--- src/rtl/dmem_arbiter.sv ---
// Two-port round-robin arbiter and sequencer for a single-port data memory.
// Each access gets a one-cycle memory slot, then a registered response.
module dmem_arbiter #(
  parameter int unsigned DEPTH_WORDS = 64
) (
  input  logic        clk,
  input  logic        rst_n,
  input  logic        p0_req,
  input  logic        p0_we,
  input  logic [31:0] p0_addr,
  input  logic [31:0] p0_wdata,
  output logic        p0_gnt,
  output logic        p0_rvalid,
  output logic [31:0] p0_rdata,
  output logic        p0_err,
  input  logic        p1_req,
  input  logic        p1_we,
  input  logic [31:0] p1_addr,
  input  logic [31:0] p1_wdata,
  output logic        p1_gnt,
  output logic        p1_rvalid,
  output logic [31:0] p1_rdata,
  output logic        p1_err,
  output logic        mem_we,
  output logic [31:0] mem_addr,
  output logic [31:0] mem_wdata,
  input  logic [31:0] mem_rdata
);

  localparam logic StIdle   = 1'b0;
  localparam logic StAccess = 1'b1;
  localparam logic [31:0] LimitBytes = 32'(4 * DEPTH_WORDS);

  logic        state_q, state_d;
  logic        owner_q, owner_d;
  logic        last_q, last_d;
  logic [1:0]  rvalid_q, rvalid_d;
  logic [1:0]  err_q, err_d;
  logic [31:0] rdata0_q, rdata0_d;
  logic [31:0] rdata1_q, rdata1_d;

  logic        active;
  logic        sel_we;
  logic [31:0] sel_addr;
  logic [31:0] sel_wdata;
  logic        bad;
  logic [31:0] resp_data;

  assign active    = (state_q == StAccess);
  assign sel_we    = owner_q ? p1_we    : p0_we;
  assign sel_addr  = owner_q ? p1_addr  : p0_addr;
  assign sel_wdata = owner_q ? p1_wdata : p0_wdata;
  assign bad       = (sel_addr[1:0] != 2'b00) || (sel_addr >= LimitBytes);

  // Gated on registered state so a reset mid-slot drops mem_we at once.
  assign mem_we    = active && sel_we && !bad;
  assign mem_addr  = active ? sel_addr  : 32'd0;
  assign mem_wdata = active ? sel_wdata : 32'd0;

  assign p0_gnt    = active && !owner_q;
  assign p1_gnt    = active && owner_q;
  assign p0_rvalid = rvalid_q[0];
  assign p1_rvalid = rvalid_q[1];
  assign p0_err    = err_q[0];
  assign p1_err    = err_q[1];
  assign p0_rdata  = rdata0_q;
  assign p1_rdata  = rdata1_q;

  assign resp_data = (!sel_we && !bad) ? mem_rdata : 32'd0;

  always_comb begin
    state_d  = state_q;
    owner_d  = owner_q;
    last_d   = last_q;
    rvalid_d = 2'b00;
    err_d    = 2'b00;
    rdata0_d = rdata0_q;
    rdata1_d = rdata1_q;
    if (state_q == StIdle) begin
      if (p0_req && p1_req) begin
        owner_d = ~last_q;
        state_d = StAccess;
      end else if (p0_req || p1_req) begin
        owner_d = p1_req;
        state_d = StAccess;
      end
    end else begin
      state_d = StIdle;
      last_d  = owner_q;
      if (owner_q) begin
        rvalid_d = 2'b10;
        err_d    = {bad, 1'b0};
        rdata1_d = resp_data;
      end else begin
        rvalid_d = 2'b01;
        err_d    = {1'b0, bad};
        rdata0_d = resp_data;
      end
    end
  end

  always_ff @(posedge clk or negedge rst_n) begin
    if (!rst_n) begin
      state_q  <= StIdle;
      owner_q  <= 1'b0;
      last_q   <= 1'b1;
      rvalid_q <= 2'b00;
      err_q    <= 2'b00;
      rdata0_q <= 32'd0;
      rdata1_q <= 32'd0;
    end else begin
      state_q  <= state_d;
      owner_q  <= owner_d;
      last_q   <= last_d;
      rvalid_q <= rvalid_d;
      err_q    <= err_d;
      rdata0_q <= rdata0_d;
      rdata1_q <= rdata1_d;
    end
  end

endmodule

--- config.mk ---
export PLATFORM = ihp-sg13g2
export DESIGN_NAME = dmem_arbiter
export DESIGN_NICKNAME = d
export VERILOG_FILES = /design/src/rtl/dmem_arbiter.sv
export SDC_FILE = /design/constraint.sdc
export NUM_CORES = 1
export LEC_CHECK = 0
export ABC_AREA = 1
export BUFFER_PORTS_ARGS = -buffer_cell sg13g2_buf_2
export CAP_MARGIN = 15
export CORE_ASPECT_RATIO = 1.25
export CORE_MARGIN = 24
export CORE_UTILIZATION = 29
export DETAILED_ROUTE_END_ITERATION = 6
export PLACE_DENSITY = 0.53
export SLEW_MARGIN = 20
export SYNTH_ARGS = -nofsm -noshare
export SYNTH_HDL_FRONTEND = slang
export SYNTH_SLANG_ARGS = --single-unit
--- constraint.sdc ---
create_clock -name clk -period 1.99 [get_ports clk]
set_clock_uncertainty 0.2 [all_clocks]
set_input_delay 0.4975 -clock clk [delete_from_list [all_inputs] [get_ports clk]]
set_output_delay 0.4975 -clock clk [all_outputs]
set_load 0.05 [all_outputs]
==> reports/results.tsv, run 1 <==
stage	metric	value	unit
die	io_pins	301	
worst_setup_path	critPathCaptureType	output pin	
die	dieArea	44300	sq um
worst_setup_path	crit_slowest_cell	dfrbpq_2	
die	initial_core_util	29.7	%
clock_tree	cts_buffers	17	
power_and_ir_drop	switchingPower	1.43	mW
clock_tree	tritoncts	built	
die	die_h	229	microns
global_route	grt_first_pass_wirelength	40.0	mm
worst_setup_path	regToRegEndpoint	p1_rdata[6]$_DFFE_PN0P_	
run	max-cap-violations	0	
routing	drc	0	
placement	post-dp-hpwl	23.3	mm
worst_setup_path	reg2reg_from	owner_q$_DFFE_PN0P_	
layout	final_util	49.9	%
worst_setup_path	worst-path-max-fanout	5	
layout	drive_above_1_share	46.2	%
routing	vias_per_cell	5.22	
power_and_ir_drop	p_int	3.84	mW
worst_setup_path	endpoint	mem_we	
routing	wl	28.1	mm
run_status	outcome	finished with violations	
layout	final_cell_mix	buf_2, nand2_1, dfrbpq_1, nand4_1, buf_1	
synthesis	ys_seq_area_share	45.5	%
power_and_ir_drop	ir_drop	8.53	mV
sta	drv_fanout	1	
worst_setup_path	critPathKind	register to output pin	
global_route	antenna_found_initial	0	
worst_setup_path	crit_start	owner_q$_DFFE_PN0P_	
layout	n_antenna_cell	0	
placement	place_congestion	0.615	
layout	fillerInstances	1569	
synthesis	synthCells	568	
layout	nNetsFinal	1120	
clock_tree	cts_root_buffer	buf_8	
clock_tree	clk_path_buf_depth	2	
routing	drt_iter0_drc	202	
synthesis	synth_area_leader_cell	dfrbpq_1	
die	taps	0	
clock_tree	cts.sinks	71	
die	dieWidth	193	microns
synthesis	ys_top_cells_by_area	dfrbpq_1, nand2_1, nand4_1	
global_route	gr-total-overflow	0	
global_route	grt_pass1_vias	5311	
routing	num_vias	5012	
worst_setup_path	cp_slowest_stage_delay	0.24	ns
synthesis	yosysWarnings	1	
clock_tree	clk_pin_slew	0.03	ns
die	core	25800	sq um
worst_setup_path	crit_required	1.29	ns
sta	fin_crit_sh	105	%
sta	slew_viol_final	0	
sta	fmax	0.477	GHz
clock_tree	cts_hold_buf	0	
sta	hold_viol	0	
clock_tree	clk_latency	0.30	ns
worst_setup_path	worst-path-buf-inv	3	
global_route	grt_max_degree	17	
worst_setup_path	crit_path_start_kind	register	
power_and_ir_drop	powerDensity	410	nW/um^2
synthesis	synth.distinct_cells	18	
sta	final-setup-viol-count	29	
sta	worst_pin_slew	0.238	ns
sta	rsz0062_at_grt	yes	
power_and_ir_drop	pwr-share-seq	37.5	%
placement	dpl_worst_slack	0.00226	ns
synthesis	synth_area_per_cell	13.4	sq um
routing	dr.pass1.iters	4	
sta	period_needed	2.10	ns
power_and_ir_drop	combPwrFrac	29.9	%
synthesis	syn_nets	734	
min_path	hp-class	register to register	
worst_setup_path	crit_cells	10	
worst_setup_path	cp_data_arrival_time	1.40	ns
worst_setup_path	r2r_slack	0.18	ns
power_and_ir_drop	finalPower	5.27	mW
run_status	failed_checks	max-fanout violations, negative setup slack	
worst_setup_path	cp_common_cell	nand2_2	
worst_setup_path	crit_family	simple AND/OR/NAND/NOR gates	
clock_tree	htreeDepth	4	
die	num_rows	47	
routing	wl_per_cell	29.2	microns
layout	area_growth_syn_to_layout	68.4	%
synthesis	netlist_area	7640	sq um
synthesis	yosysTopAreaCellShare	45.5	%
sta	tns	-1.09	ns
routing	ant_nets	0	
power_and_ir_drop	clkPwrFrac	32.6	%
worst_setup_path	reg2reg_depth	15	
sta	setup_ws	-0.107	ns
layout	final_common_cell	buf_2	
power_and_ir_drop	switching_share	27.1	%
worst_setup_path	crit_chain	buf_8 > buf_2 > nand2_1 > nand2_2 > nor2_2 > nand2_2 > nor2_2 > nand2_2 > nor4_2 > buf_8	
global_route	track_usage	8.36	%
sta	slew-limit-headroom	90.5	%
synthesis	ys_ff_latch	71	
placement	port_buffers	300	
power_and_ir_drop	p_leak	909	nW
sta	hold_slack	0.0896	ns
stage by stage:
step                      instance area, sq um  std cells
after floorplan                           7650        568
after global placement                   10700        914
after detailed placement                 10700        914
after CTS                                12300        960
after global routing                     12900        961
final                                    12900        961
worst register-to-register path: stages, from the launching register on:
cell and delay [ns]:
dfrbpq_2 0.24, buf_8 0.11, buf_8 0.07, nand2_1 0.03
o21ai_1 0.07, nor2_1 0.09, nand2_1 0.07, nor2_2 0.08
nand2_2 0.07, buf_1 0.08, buf_2 0.07, nor2_2 0.10
buf_8 0.12, buf_8 0.08, nand4_1 0.13, nand2_1 0.06
power by group through the flow:
stage               clock network [mW]  registers [mW]  logic, mW
global route                      1.81            1.97       1.67
detailed placement                   0            1.99       1.21
floorplan                            0            2.01      0.748
finish                            1.72            1.97       1.58
CTS                               1.75            1.97       1.44
global placement                     0            1.99       1.22
flip-flops by register name, indices dropped and copies added (netlist names):
| name | cells |
|---|---|
| p0_rdata | 32 |
| last_q | 1 |
| owner_q | 1 |
| err_q | 2 |
| p1_rdata | 32 |
| rvalid_q | 2 |
| active | 1 |
cell families after synthesis:
group | share of synthesized area [%]
AND/OR/NAND/NOR | 35.5
AO/OA/AOI/OAI | 7.96
flip-flops | 45.5
buffers and inverters | 11.0
how the worst min path moves through the flow:
stage	start	end	depth (start not counted)
3_3_place_gp	p1_rdata[18]$_DFFE_PN0P_	p1_rdata[18]$_DFFE_PN0P_	2
3_5_place_dp	p1_rdata[1]$_DFFE_PN0P_	p1_rdata[1]$_DFFE_PN0P_	2
2_1_floorplan	last_q$_DFFE_PN1P_	last_q$_DFFE_PN1P_	2
6_report	p0_rdata[1]$_DFFE_PN0P_	p0_rdata[1]$_DFFE_PN0P_	2
4_1_cts	p0_rdata[13]$_DFFE_PN0P_	p0_rdata[13]$_DFFE_PN0P_	2
5_1_grt	p1_rdata[1]$_DFFE_PN0P_	p1_rdata[1]$_DFFE_PN0P_	2
repair_timing:
| action | in CTS | in global routing |
|---|---|---|
| pin swaps | 19 | 29 |
| setup buffers | 21 | 9 |
| gates resized for setup | 104 | 84 |
| endpoints found under the hold margin | 0 | 0 |
| endpoints found under the setup margin | 43 | 107 |
per-layer routing:
| layer | wire length, microns | vias up | track usage (%) | part of all wire [%] |
|---|---|---|---|---|
| Metal1 | - | 2669 | - | - |
| Metal2 | 15000 | 2292 | 20.2 | 53 |
| Metal3 | 12800 | 51 | 13.9 | 46 |
| Metal4 | 292 | 0 | 0.0606 | 1.0 |
| Metal5 | 0 | - | 0 | 0 |
synthesized netlist by cell type (all sizes together):
cell	number
inv	52
nor2	26
and2	5
a21oi	16
dfrbpq	71
nand3	1
nor4	1
nand2b	5
buf	46
o21ai	51
nand2	230
nand4	64
cell type report:
cell class	count	area (sq um)	share of cell area [%]
clock buffer	17	749	5.83
clock inverter	9	49.0	0.381
inverter	52	298	2.31
multi-input combinational	399	3540	27.5
sequential	71	3480	27.1
timing repair buffer	413	4740	36.9
(Power assumes the default switching activity.)
==> inputs of run 2 (changes only) <==
- CORE_UTILIZATION: 29 -> 45
- PLACE_DENSITY: 0.53 -> 0.78
==> reports/results.tsv, run 2 (synthesis gave the netlist of run 1 again) <==
stage	metric	value	unit
clock_tree	clk_latency	0.29	ns
sta	final-setup-viol-count	67	
routing	top_layer	Metal5	
die	dieWidth	165	microns
layout	multi_input_area	3350	sq um
sta	rsz0062_at_grt	yes	
layout	drive_above_1_share	38.7	%
power_and_ir_drop	p_int	3.70	mW
sta	drv_fanout	1	
layout	nNetsFinal	1140	
die	io_pins	301	
layout	final_cell_mix	buf_2, nand2_1, buf_1, dfrbpq_1, nand4_1	
placement	placed_cells	935	
power_and_ir_drop	p_leak	358	nW
clock_tree	clk_path_buf_depth	2	
global_route	grt_max_degree	17	
power_and_ir_drop	switchingPower	1.39	mW
layout	layout.cells.non_filler	981	
routing	drt_iter0_drc	384	
worst_setup_path	worst-path-max-fanout	8	
die	die_h	194	microns
routing	wl_per_cell	30.5	microns
global_route	gr-total-overflow	0	
power_and_ir_drop	switching_share	27.4	%
layout	area_growth_syn_to_layout	61.8	%
worst_setup_path	cp_data_arrival_time	1.44	ns
global_route	antenna_found_initial	0	
die	num_rows	37	
run	max-cap-violations	0	
clock_tree	htreeDepth	4	
routing	drc	0	
die	taps	0	
layout	final_area	12400	sq um
clock_tree	clk_pin_slew	0.03	ns
clock_tree	cts.sinks	71	
routing	wl	29.9	mm
run_status	failed_checks	max-fanout violations, negative setup slack	
die	core	16200	sq um
worst_setup_path	crit_required	1.29	ns
layout	seq_area	3480	sq um
layout	n_antenna_cell	0	
sta	slew_viol_final	0	
power_and_ir_drop	combPwrFrac	28.0	%
routing	wl_metal3	12.3	mm
routing	wirelength_metal2	15.6	mm
global_route	grt_pass1_vias	5453	
min_path	hp-class	register to register	
global_route	grt_first_pass_wirelength	42.0	mm
sta	hold_viol	0	
placement	port_buffers	300	
sta	fin_crit_sh	107	%
routing	ant_nets	0	
sta	setup_ws	-0.145	ns
clock_tree	cts_hold_buf	0	
layout	final_util	76.1	%
routing	vias_per_cell	5.71	
routing	dr_wl_metal4	1.99	mm
power_and_ir_drop	clkPwrFrac	33.4	%
sta	slew-limit-headroom	90.2	%
worst_setup_path	crit_path_start_kind	register	
layout	fillerInstances	713	
power_and_ir_drop	pwr-share-seq	38.7	%
global_route	track_usage	12.3	%
layout	final_common_cell	buf_2	
sta	worst_pin_slew	0.246	ns
worst_setup_path	critPathCaptureType	output pin	
die	initial_core_util	47.0	%
placement	detailed_place.area	10800	sq um
routing	dr.pass1.iters	4	
worst_setup_path	critPathKind	register to output pin	
clock_tree	tritoncts	built	
routing	num_vias	5600	
sta	hold_slack	0.0895	ns
clock_tree	cts_root_buffer	buf_8	
sta	tns	-1.49	ns
power_and_ir_drop	powerDensity	412	nW/um^2
placement	place_congestion	0.645	
clock_tree	cts_buffers	17	
placement	post-dp-hpwl	24.7	mm
power_and_ir_drop	ir_drop	6.98	mV
run_status	outcome	finished with violations	
sta	period_needed	2.14	ns
die	dieArea	31900	sq um
sta	fmax	0.468	GHz
## run 2: repair_timing
action                                  CTS  global route
cloned                                    0             0
setup buffers                            16             6
pin swaps                                11            10
gates resized for setup                  82            20
endpoints found under the setup margin   41           106
## run 2: critical path, cell delays in order, from the launching register on
cell,delay [ns]
dfrbpq_1,0.18
buf_8,0.10
buf_1,0.10
nand2_1,0.07
nand2_1,0.06
nor2_1,0.06
nand2_1,0.08
nor2_2,0.08
nand2_2,0.06
buf_2,0.08
nor4_2,0.13
buf_8,0.14
## run 2: metal layers
| layer | up-vias | global-route usage, % |
|---|---|---|
| Metal1 | 2719 | - |
| Metal2 | 2628 | 31.7 |
| Metal3 | 249 | 17.9 |
| Metal4 | 4 | 1.03 |
| Metal5 | - | 0.0790 |
## run 2: path summary, 6_finish.rpt
path                                         start                       end  slack [ns]  depth (start not counted)
max                            owner_q$_DFFE_PN0P_                    mem_we       -0.15                         11
min                        p1_rdata[7]$_DFFE_PN0P_   p1_rdata[7]$_DFFE_PN0P_        0.09                          2
max reg2reg                    owner_q$_DFFE_PN0P_  p0_rdata[26]$_DFFE_PN0P_       -0.08                         20
min reg2reg                p1_rdata[7]$_DFFE_PN0P_   p1_rdata[7]$_DFFE_PN0P_        0.09                          2
max in group asynchronous                    rst_n   p1_rdata[2]$_DFFE_PN0P_        0.73                          4
min in group asynchronous                    rst_n   p0_rdata[5]$_DFFE_PN0P_        0.25                          1
## run 2: power by group through the flow
stage,Sequential (mW),Combinational [mW],Clock [mW]
global placement,1.98,1.21,0
global route,1.97,1.51,1.77
CTS,1.97,1.39,1.72
floorplan,2.01,0.748,0
finish,1.97,1.42,1.70
detailed placement,1.99,1.23,0
## run 2: layout make-up
type	count	share of cell area (%)
Timing Repair Buffer	433	35.8
Sequential cell	71	28.2
Clock inverter	9	0.396
Inverter	52	2.41
Multi-Input combinational cell	399	27.1
Clock buffer	17	6.06
## run 2: stage by stage
stage / setup WS [ns] / total power [mW]
3_3_place_gp: 0.0106 / 3.19
6_report: -0.145 / 5.09
2_1_floorplan: 0.0605 / 2.75
4_1_cts: -0.0803 / 5.08
3_5_place_dp: -0.0454 / 3.22
5_1_grt: -0.202 / 5.25
